<file path="src/rtl/dac_spi_arbiter.sv">
// Round-robin arbiter for two 10-bit sample sources driving an MCP4912 dual DAC:
// each grant becomes one 16-bit SPI frame, a CS-high gap and an LDAC strobe.
module dac_spi_arbiter #(
  parameter int unsigned HALF_DIV  = 2,
  parameter int unsigned LD_CYCLES = 2,
  parameter bit          BUF       = 1'b0,
  parameter bit          GA_N      = 1'b1
) (
  input  logic       CLOCK_50,
  input  logic       RESET_N,
  input  logic       REQ_A,
  input  logic [9:0] DATA_A,
  output logic       ACK_A,
  input  logic       REQ_B,
  input  logic [9:0] DATA_B,
  output logic       ACK_B,
  output logic       BUSY,
  output logic       DAC_CS,
  output logic       DAC_SCK,
  output logic       DAC_SDI,
  output logic       DAC_LD
);

  localparam int unsigned      DIV_W    = (HALF_DIV > 1) ? $clog2(HALF_DIV) : 1;
  localparam int unsigned      LD_W     = (LD_CYCLES > 1) ? $clog2(LD_CYCLES) : 1;
  localparam logic [DIV_W-1:0] DIV_LAST = DIV_W'(HALF_DIV - 1);
  localparam logic [LD_W-1:0]  LD_LAST  = LD_W'(LD_CYCLES - 1);

  typedef enum logic [1:0] {
    ST_IDLE,
    ST_SHIFT,
    ST_CSHI,
    ST_LOAD
  } state_e;

  state_e           state_q, state_d;
  logic [DIV_W-1:0] div_q, div_d;
  logic [3:0]       bit_q, bit_d;
  logic [LD_W-1:0]  ld_cnt_q, ld_cnt_d;
  logic [15:0]      sh_q, sh_d;
  logic             last_b_q, last_b_d;
  logic             ack_a_q, ack_a_d;
  logic             ack_b_q, ack_b_d;
  logic             busy_q, busy_d;
  logic             cs_n_q, cs_n_d;
  logic             sck_q, sck_d;
  logic             ld_n_q, ld_n_d;
  logic             grant_b;

  // B wins only when A is absent, or when both ask and A was served last.
  assign grant_b = REQ_B & (~REQ_A | ~last_b_q);

  always_comb begin
    // NOTE: every next-state value is defaulted first so no branch can infer a latch.
    state_d  = state_q;
    div_d    = div_q;
    bit_d    = bit_q;
    ld_cnt_d = ld_cnt_q;
    sh_d     = sh_q;
    last_b_d = last_b_q;
    ack_a_d  = 1'b0;
    ack_b_d  = 1'b0;
    busy_d   = busy_q;
    cs_n_d   = cs_n_q;
    sck_d    = sck_q;
    ld_n_d   = ld_n_q;

    unique case (state_q)
      ST_IDLE: begin
        if (REQ_A | REQ_B) begin
          state_d  = ST_SHIFT;
          last_b_d = grant_b;
          ack_a_d  = ~grant_b;
          ack_b_d  = grant_b;
          busy_d   = 1'b1;
          cs_n_d   = 1'b0;
          sck_d    = 1'b0;
          div_d    = '0;
          bit_d    = '0;
          sh_d     = {grant_b, BUF, GA_N, 1'b1, (grant_b ? DATA_B : DATA_A), 2'b00};
        end
      end

      ST_SHIFT: begin
        if (div_q == DIV_LAST) begin
          div_d = '0;
          if (!sck_q) begin
            sck_d = 1'b1;
          end else begin
            // End of a high phase: the next bit is presented while SCK is low.
            sck_d = 1'b0;
            if (bit_q == 4'd15) begin
              state_d = ST_CSHI;
              cs_n_d  = 1'b1;
            end else begin
              bit_d = bit_q + 4'd1;
              sh_d  = {sh_q[14:0], 1'b0};
            end
          end
        end else begin
          div_d = div_q + 1'b1;
        end
      end

      ST_CSHI: begin
        state_d  = ST_LOAD;
        ld_n_d   = 1'b0;
        ld_cnt_d = '0;
      end

      ST_LOAD: begin
        if (ld_cnt_q == LD_LAST) begin
          state_d = ST_IDLE;
          ld_n_d  = 1'b1;
          busy_d  = 1'b0;
        end else begin
          ld_cnt_d = ld_cnt_q + 1'b1;
        end
      end

      default: state_d = ST_IDLE;
    endcase
  end

  always_ff @(posedge CLOCK_50) begin
    // NOTE: non-blocking assignments only, so every register samples pre-edge values.
    if (!RESET_N) begin
      state_q  <= ST_IDLE;
      div_q    <= '0;
      bit_q    <= '0;
      ld_cnt_q <= '0;
      // NOTE: the shift register is reset as well because its MSB drives DAC_SDI directly.
      sh_q     <= '0;
      last_b_q <= 1'b1;
      ack_a_q  <= 1'b0;
      ack_b_q  <= 1'b0;
      busy_q   <= 1'b0;
      cs_n_q   <= 1'b1;
      sck_q    <= 1'b0;
      ld_n_q   <= 1'b1;
    end else begin
      state_q  <= state_d;
      div_q    <= div_d;
      bit_q    <= bit_d;
      ld_cnt_q <= ld_cnt_d;
      sh_q     <= sh_d;
      last_b_q <= last_b_d;
      ack_a_q  <= ack_a_d;
      ack_b_q  <= ack_b_d;
      busy_q   <= busy_d;
      cs_n_q   <= cs_n_d;
      sck_q    <= sck_d;
      ld_n_q   <= ld_n_d;
    end
  end

  assign ACK_A   = ack_a_q;
  assign ACK_B   = ack_b_q;
  assign BUSY    = busy_q;
  assign DAC_CS  = cs_n_q;
  assign DAC_SCK = sck_q;
  assign DAC_SDI = sh_q[15];
  assign DAC_LD  = ld_n_q;

endmodule

</file>
<file path="config.mk">
export PLATFORM = asap7
export DESIGN_NAME = dac_spi_arbiter
export DESIGN_NICKNAME = d
export VERILOG_FILES = /design/src/rtl/dac_spi_arbiter.sv
export SDC_FILE = /design/constraint.sdc
export NUM_CORES = 1
export LEC_CHECK = 0
export ABC_AREA = 1
export BUFFER_PORTS_ARGS = -buffer_cell BUFx3_ASAP7_75t_R
export CORE_MARGIN = 1
export CORE_UTILIZATION = 29
export CORNER = WC
export CTS_BUF_LIST = BUFx8_ASAP7_75t_R
export DETAILED_ROUTE_END_ITERATION = 6
export SYNTH_ARGS = -nofsm -noshare
export SYNTH_HDL_FRONTEND = slang
export SYNTH_SLANG_ARGS = --single-unit
</file>
<file path="constraint.sdc">
# times in ps, capacitances in fF
create_clock -name CLOCK_50 -period 580 [get_ports CLOCK_50]
set_input_delay 0 -clock CLOCK_50 [delete_from_list [all_inputs] [get_ports CLOCK_50]]
set_output_delay 0 -clock CLOCK_50 [all_outputs]
set_load 1 [all_outputs]
</file>
==> results by stage, run 1 <==
Run status:
- The flow ran to the end, and the final reports show no timing, DRC or antenna violations.

Placement:
- Detailed placement ended at an HPWL of 351 µm.
- The total instance count after detailed placement is about 350.
- The placer's final routability congestion estimate is 0.512.
- The port buffer count is 30.

STA:
- Setup repair after global routing left no endpoint under its margin.
- The shortest clock period the worst path allows after layout is 489 ps.
- The total count of hold-check failures in the final report is 0.
- The clock skew is 3.01 ps.
- Summed over all failing endpoints, the final setup total negative slack is 0 ps.
- After layout, the worst path uses 84.3% of the clock period.
- The number of pins exceeding their max-slew limit in the final report was 0.
- The actual transition at the worst max-transition pin is about 220 ps.
- The remaining max-slew budget at the tightest pin is 30.9%.
- Setup violations remaining at the end of the flow were counted as 0.
- The top achievable clock speed is between 2000 and 2500 MHz.

Routing:
- The remaining antenna violation count after routing is 0.
- After detailed routing, the total wire length is 481 µm.
- After detailed routing, the number of remaining DRC violations is 0.
- After detailed routing, the average wire length per cell comes to 1.35 µm.
- The total M3 wirelength after detailed routing is 214 µm.
- For this block, the via count after detailed routing is roughly 1,900.
- After detailed routing, the wire length on M2 is 208 µm.
- The number of vias per cell is 5.35.
- After the first detailed-routing iteration, the DRC count stood at 52.
- Detailed routing placed a total of 38 µm of wire on M4.
- The first-pass iteration count of the detailed router is 2.

Logic synthesis:
- Of the total synthesized cell area, the portion taken by full adders, half adders and majority gates is 0%.
- After synthesis, the largest family of logic cells by area is simple AND/OR/NAND/NOR gates.
- Summed over all instances, the cell type with the most area after synthesis is DFFHQNx1.
- The total of warnings raised by yosys is 1.
- The proportion of synthesized flip-flops having asynchronous set or reset is 0%.
- Synthesis produced a netlist whose cell count is 256.
- Counting flops and latches in the post-synthesis netlist gives 29.
- Synthesis produced a netlist with a net count of 280.
- After synthesis, the cell types taking the most area are DFFHQNx1 30%, NAND2x1 13%, OAI21x1 12%.
- Of the total synthesized cell area, the portion taken by XOR and XNOR cells is 0%.
- For this run, the leading register cell type out of synthesis is DFFHQNx1.
- The sequential area share after synthesis is 30.1%.
- In this run the cell area of the synthesized design comes to 28.1 µm².
- The compound-cell area share of the yosys netlist is 26.8%.
- The fraction of post-synthesis cell area in the top cell type by area is 30.1%.
- The average footprint of a synthesized cell is 0.110 µm².
- The distinct cell type count of the synthesized netlist is 21.
- The synthesized netlist devotes ~28% of its cell area to simple gates.

Setup path:
- Of all nets on the critical path, the largest fanout is 25.
- The required time at the worst-slack endpoint is 638 ps.
- STA classifies the critical path startpoint as a flip-flop.
- The critical path endpoint category is a flip-flop.
- The class of the most critical setup path is reg2reg.
- The data arrival time of the critical path is around 550 ps.
- For the worst flop-to-flop path, the logic depth is 7.

Clock tree:
- The tree built by TritonCTS fans out to 29 sinks.
- The number of buffers between clock root and the deepest sink is 2.
- The cell sitting at the root of the clock tree is a BUFx8.
- The clock edge transition at the registers on the reported setup and hold paths is 21 ps.
- The clock tree from TritonCTS is done.
- Counting the buffers created by CTS gives 5.
- Gates resized during post-CTS repair numbered 0.
- The H-tree depth is 2.
- Clock latency on the worst-skew pair, taken at its later pin, is 66 ps.

Pwr:
- The cell leakage power is 349 nW.
- The completed layout was analyzed and its total power is 178 µW.
- Across the VDD grid, the largest voltage drop is around 0.0017 V.
- In this run the power density over the cells is 5420 nW/µm².

Layout:
- The finished layout holds 356 standard cells, fillers aside.
- The number of antenna diodes in the final layout is 0.
- In the final design database the tool counted 307 nets.
- Cells with a size suffix above 1 make up 21.8% of the layout.
- Compared with the post-synthesis result, the final layout area differs by 17.1%.

Floorplan:
- The region available for standard cell placement spans 95.0 µm².
- The starting density of the core is ~30%.
- The overall die height is 11.8 µm.
- In this run the core area contains 36 standard-cell rows.
- The horizontal die dimension is 11.8 µm.
- The floorplan step defined a die boundary enclosing 140 µm².
- 31 I/O pins were placed.

Hold path:
- The tightest min-delay check is of the in2reg type.
- The cell count of the worst hold path is 5.

GRT:
- The first global-routing pass estimated 820 µm of wire.
- Entering global routing, the biggest net connects 26 pins.
- The via count of the first global-routing pass is between 1,500 and 2,000.
- The overall overflow remaining after global route is 0.
- For this run, the total global-route usage over all layers was measured as 4.58%.

Flow run:
- Max-cap violations in this run came to 0.
-- Yosys cell counts, types with 2 or more instances --
master and count:
DFFHQNx1 29, NOR2x1 18, AO21x1 3, BUFx6f 3, OA21x2 4, AND3x1 15
NAND3x1 2, OAI21x1 29, NOR2x2 6, BUFx2 11, AOI21x1 26, NAND2x1 41
INVx1 56, AND2x2 3, INVx2 4
-- routing by layer --
layer	GRT usage, %	part of all wire (%)	vias to the layer above
M3	8.36	44	65
M7	0	0	-
M5	1.87	4.2	0
M4	1.80	7.9	25
M2	10.5	43	984
M1	-	-	829
M6	0	0	0
-- worst paths after layout --
path / startpoint / end / slack (ps)
max: state_q[0] / sh_q[9] / 91
max reg2reg: state_q[0] / sh_q[9] / 91
min reg2reg: bit_q[3] / bit_q[3] / 81
min: DATA_B[0] / sh_q[2] / 5
-- placed cells by master (no fill, tap or decap) --
cell / count
OA211x2: 1
AO22x1: 1
INVx3: 1
NAND3x1: 2
NOR2x1: 18
INVx2: 6
NAND2x1: 41
NOR2x2: 6
BUFx8: 5
OAI21x1: 29
AOI21x1: 26
OA21x2: 4
INVx1: 57
AND2x2: 3
AO21x1: 3
INVx4: 1
AND3x1: 15
BUFx3: 30
AOI211x1: 1
DFFHQNx1: 29
BUFx2: 5
-- report_power, final --
group          total (mW)  internal [mW]  switching (mW)
Combinational      0.0710         0.0269          0.0438
Clock              0.0412         0.0238          0.0174
Sequential         0.0658         0.0607         0.00501
-- critical path, stage by stage (launching register included) --
cell and delay [ps]:
DFFHQNx1 122, NOR2x2 77, NAND2x1 49, NAND2x1 31, NOR2x2 101, OAI21x1 49
INVx2 25, NOR2x2 16
-- registers in the layout (all words and copies together), names as in the netlist --
| signal | flops |
|---|---|
| div_q | 1 |
| last_b_q | 1 |
| bit_q | 4 |
| BUSY | 1 |
| ACK_A | 1 |
| ACK_B | 1 |
| DAC_CS | 1 |
| ld_cnt_q | 1 |
| sh_q | 14 |
| DAC_LD | 1 |
| state_q | 2 |
| DAC_SCK | 1 |
-- logic make-up after synthesis --
family | Yosys count
buffers and inverters | 77
AOI/OAI and AO/OA | 65
and+or+nand+nor | 85
DFF | 29
-- timing repair --
item | 4_1_cts | 5_1_grt
hold buffers | 1 | 0
setup buffers | 0 | 0
endpoints found under the hold margin | 10 | 0
-- per-stage QoR --
stage / setup WS [ps] / area (µm²) / hold WS, ps / utilization, %
5_1_grt: 69.7 / 32.9 / 10.1 / 34.6
3_3_place_gp: 105 / 31.8 / 65.7 / 33.4
2_1_floorplan: 126 / 28.1 / 42.7 / -
6_report: 91.0 / 32.9 / 4.74 / 34.6
4_1_cts: 90.2 / 32.9 / 5.46 / 34.6
3_5_place_dp: 92.4 / 31.8 / 66.0 / 33.4
-- layout make-up --
class,count,area [µm²]
Clock buffer,5,0.875
Clock inverter,3,0.160
Fill cell,502,62.1
Inverter,62,2.84
Multi-Input combinational cell,150,15.4
Sequential cell,29,8.46
Tap cell,72,2.10
Timing Repair Buffer,35,2.99
Note: power is estimated with default switching activity, not from simulation.
==> inputs of run 2 (changes only) <==
ABC_AREA = 0   (was 1)
clock period = 478 ps   (was 580 ps; I/O delays follow)
==> run 2 against run 1 <==
Effect of this change:
- sequential cell count unchanged
- register-to-register slack got worse by 22 ps
- utilization increased by 0.99 points
- cell count decreased by 24%
- die area decreased by 16%
- area after synthesis decreased by 19%
- critical path depth decreased by 2
- hold slack got worse by 0.49 ps
- critical endpoint is now sh_q[11]
- largest cell class unchanged
- largest power group is now registers
- highest routed layer unchanged
==> results by stage, run 2 <==
STA:
- The final period utilization is 85.5%.
- Hold is met by 4.25 ps.
- The setup violation total in the final timing report is 0.
- The shortest clock period the worst path allows after layout is around 400 ps.
- The remaining max-slew budget at the tightest pin is 25.2%.
- The top achievable clock speed is 2450 MHz.
- The clock skew is 3.31 ps.
- The number of pins exceeding their max-slew limit in the final report came to 0.
- The total count of hold-check failures in the final report is 0.
- Setup total negative slack on the finished layout was measured at 0 ps.
- For the pin with the worst max-slew slack, the measured transition is 239 ps.
- Setup repair after global routing left no endpoint under its margin.

Clock tree:
- The sink count of the clock tree is 29.
- Hold repair after CTS inserted 10 buffers.
- The H-tree depth is 2.
- Once the clock tree was built, the resizer swapped 0 gates to a different size.
- TritonCTS built the clock tree.
- The tree is rooted in a BUFx8.
- The number of setup buffers added after CTS is 0.
- The later-pin clock latency in the skew report is between 60 and 70 ps.
- No sink is reached through more buffers than the 2 on the longest clock path.
- Clock-pin slew was measured on the worst setup and hold paths at between 20 and 25 ps.
- Counting the buffers created by CTS gives 5.

Logic synthesis:
- The average footprint of a synthesized cell is 0.125 µm².
- For this run, the number of Yosys warnings is 1.
- The synthesized design spends more area on one cell type than any other, namely DFFHQNx1.
- The cell area that synthesis handed to floorplanning was 22.7 µm².
- Counting flops with an async set or reset pin after synthesis yields a share of 0%.
- By instance count, the leading cell after synthesis is DFFHQNx1.
- The synthesized design devotes to its leading area cell type 37.3% of total area.
- The net count after synthesis is 205.
- After synthesis, the most frequently instantiated cells are 29 x DFFHQNx1, 27 x AO21x1, 26 x INVx1.
- The predominant post-synthesis flop cell is DFFHQNx1.
- In this run, synthesis produced a sequential element count of 29.
- The number of cells produced by synthesis is 181.
- The distinct cell type count of the synthesized netlist is 27.
- Summing the sequential cell areas from Yosys gives 37.3% of the chip area.
- In the post-synthesis netlist, the biggest area contributors are DFFHQNx1 37%, AO21x1 10%, AOI211x1 9.3%.

Pwr:
- Combinational logic is responsible for 17.0% of the overall power.
- Dividing total power by cell area gives a power density of between 5000 and 6000 nW/µm².
- The clock network fraction of design power is 37.8%.
- The cell leakage power is between 200 and 300 nW.
- Per report_power, the sequential group accounts for 45.1% of the total.
- The internal power of the cells is 105 µW.
- The overall power of the completed layout is roughly 140 µW.
- The maximum VDD drop is 0.00150 V.
- The net switching fraction of the power is 26.0%.
- For this design the total switching power over the nets is 36.8 µW.

Layout:
- The post-route core utilization is between 30% and 40%.
- Cells with a size suffix above 1 make up 34.5% of the layout.
- In the final layout, the registers with the most flip-flops are sh_q: 14 flops, bit_q: 4 flops, state_q: 2 flops.
- The most common cell after layout, fill and taps aside is BUFx3.
- The register with the most flip-flops in the layout has 14 of them.
- The net count of the finished layout is 229.
- The final non-filler cell area is 27.1 µm².
- In the layout the commonest cells are 31 x BUFx3, 29 x DFFHQNx1, 27 x AO21x1, 26 x INVx1, 12 x AOI211x1.
- The number of fillers in the final layout is 374.
- Compared with the post-synthesis result, the final layout area differs by 19.3%.
- The top register by number of flip-flops is sh_q.
- The number of diodes is 0.

Floorplan:
- The floorplan step set the die height to approximately 11 µm.
- The I/O pin total is 31.
- The starting density of the core is 29.8%.
- The die covers approximately 120 µm².
- The horizontal die dimension is between 10 and 15 µm.
- The core box area is 76.0 µm².
- In this run the core area contains 32 standard-cell rows.

GRT:
- The M2 usage in global routing is 8.77%.
- The wire length of the first global-routing pass is between 600 and 700 µm.
- The via count of the first global-routing pass was 1,506.
- Global routing used approximately 8.4% of the available M3 tracks.
- After global routing the overflow that remains totals 0.
- The fraction of M4 tracks used by global routing is about 1.9%.
- The layer flagged by global routing as most heavily used is M2.
- In the global route stage, overall resource usage came out at 4.31%.
- The maximum number of pins on one net before global-route repair is 27.

Hold path:
- The cell count of the worst hold path is 3.
- The type of the most critical hold path is in2reg.
- The worst hold path begins at RESET_N.

Placement:
- Once detailed placement completed, the half-perimeter wirelength came to 265 µm.
- The placer's final routability congestion estimate is just under 0.5.
- Input and output buffers added on the ports amount to 30.
- Summing all placed instances gives a cell area of 25.2 µm².

Setup path:
- The worst setup path is captured at a flip-flop.
- The launching element of the worst setup path is state_q[0].
- The number of cells on the worst reg-to-reg path is 5.
- The required time at the worst-slack endpoint is 539 ps.
- The worst setup path is of the reg2reg kind.
- In this run the critical register-to-register path is launched from state_q[0].
- The largest incremental delay on the critical path is about 120 ps.
- The slowest cell on the critical path is DFFHQNx1.
- Traced cell by cell, the critical path runs through NOR3x1 -> OAI21x1 -> AO21x2 -> AOI211x1 -> AO32x1.
- The critical path launch point type is a flip-flop.
- Data on the critical path arrives at its endpoint at 470 ps.
- In this run the worst path has a maximum fanout of 24.

Routing:
- The number of vias in the routed layout is 1,515.
- After detailed routing, the average wire length per cell comes to 1.45 µm.
- In the routed design, unresolved DRC markers number 0.
- For this block, the routed nets add up to around 390 µm of wire.
- Dividing the detail-routed via count by the number of cells gives 5.61.
- The initial DRC count is 43.
- The first-pass iteration count of the detailed router is 3.
- The remaining antenna violation count after routing is 0.
- Summed over all nets, wire length on M3 after detailed routing comes to 190 µm.
- The M2 wire length is 160 µm.
- Detailed routing placed a total of 20 µm of wire on M4.

Run status:
- The flow ran to the end, and the final reports show no timing, DRC or antenna violations.

Flow run:
- The number of max-cap violations is 0.
-- run 2: cell count changes after synthesis, sizes merged, moves of 3 or more --
cell	previous run	this run
NAND2	41	7
AOI21	26	2
AO32	0	11
AOI211	1	12
INV	62	27
AO21	3	28
BUF	15	25
OA21	4	7
OAI21	29	3
OR3	0	5
NOR2	24	2
OA211	1	5
AND3	15	7
-- run 2: final timing paths --
| kind | end | slack (ps) |
|---|---|---|
| max | sh_q[11] | 69 |
| min | DAC_LD | 4 |
| max reg2reg | sh_q[11] | 69 |
| min reg2reg | sh_q[12] | 85 |
-- run 2: power by group through the flow --
stage | Sequential (mW) | Combinational, mW | Clock, mW
2_1_floorplan | 0.0651 | 0.0207 | 0
3_3_place_gp | 0.0657 | 0.0231 | 0
3_5_place_dp | 0.0657 | 0.0233 | 0
4_1_cts | 0.0639 | 0.0244 | 0.0543
5_1_grt | 0.0641 | 0.0257 | 0.0563
6_report | 0.0639 | 0.0241 | 0.0536
-- run 2: cell type report --
class | count | area [µm²] | share of cell area (%)
Clock buffer | 5 | 0.875 | 3.23
Clock inverter | 3 | 0.262 | 0.970
Inverter | 27 | 1.20 | 4.42
Multi-Input combinational cell | 100 | 10.9 | 40.2
Sequential cell | 29 | 8.46 | 31.2
Tap cell | 64 | 1.87 | 6.90
Timing Repair Buffer | 42 | 3.51 | 13.0
-- run 2: cells by family (layout without fill, tap and decap cells) --
kind of cell	after synthesis	in the layout	synth area share [%]
compound gates	70	70	35.7
buf+inv	52	77	14.7
simple gates	30	30	12.3
flops	29	29	37.3
-- run 2: routing by layer --
| metal | up-vias | share of wire [%] |
|---|---|---|
| M1 | 668 | - |
| M2 | 780 | 41 |
| M3 | 45 | 49 |
| M4 | 22 | 5.1 |
| M5 | 0 | 4.9 |
| M6 | 0 | 0 |
| M7 | - | 0 |
-- run 2: worst max-delay path, delay by kind of cell, from the launching register on --
family / cells / cell delay (ps)
compound gates: 4 / 217
flops: 1 / 119
simple gates: 1 / 59
-- run 2: through the flow --
| stage | setup slack [ps] | cells |
|---|---|---|
| finish | 69.5 | 270 |
| CTS | 69.1 | 270 |
| global route | 48.5 | 270 |
| floorplan | 107 | 181 |
| global placement | 73.9 | 252 |
| detailed placement | 70.2 | 252 |
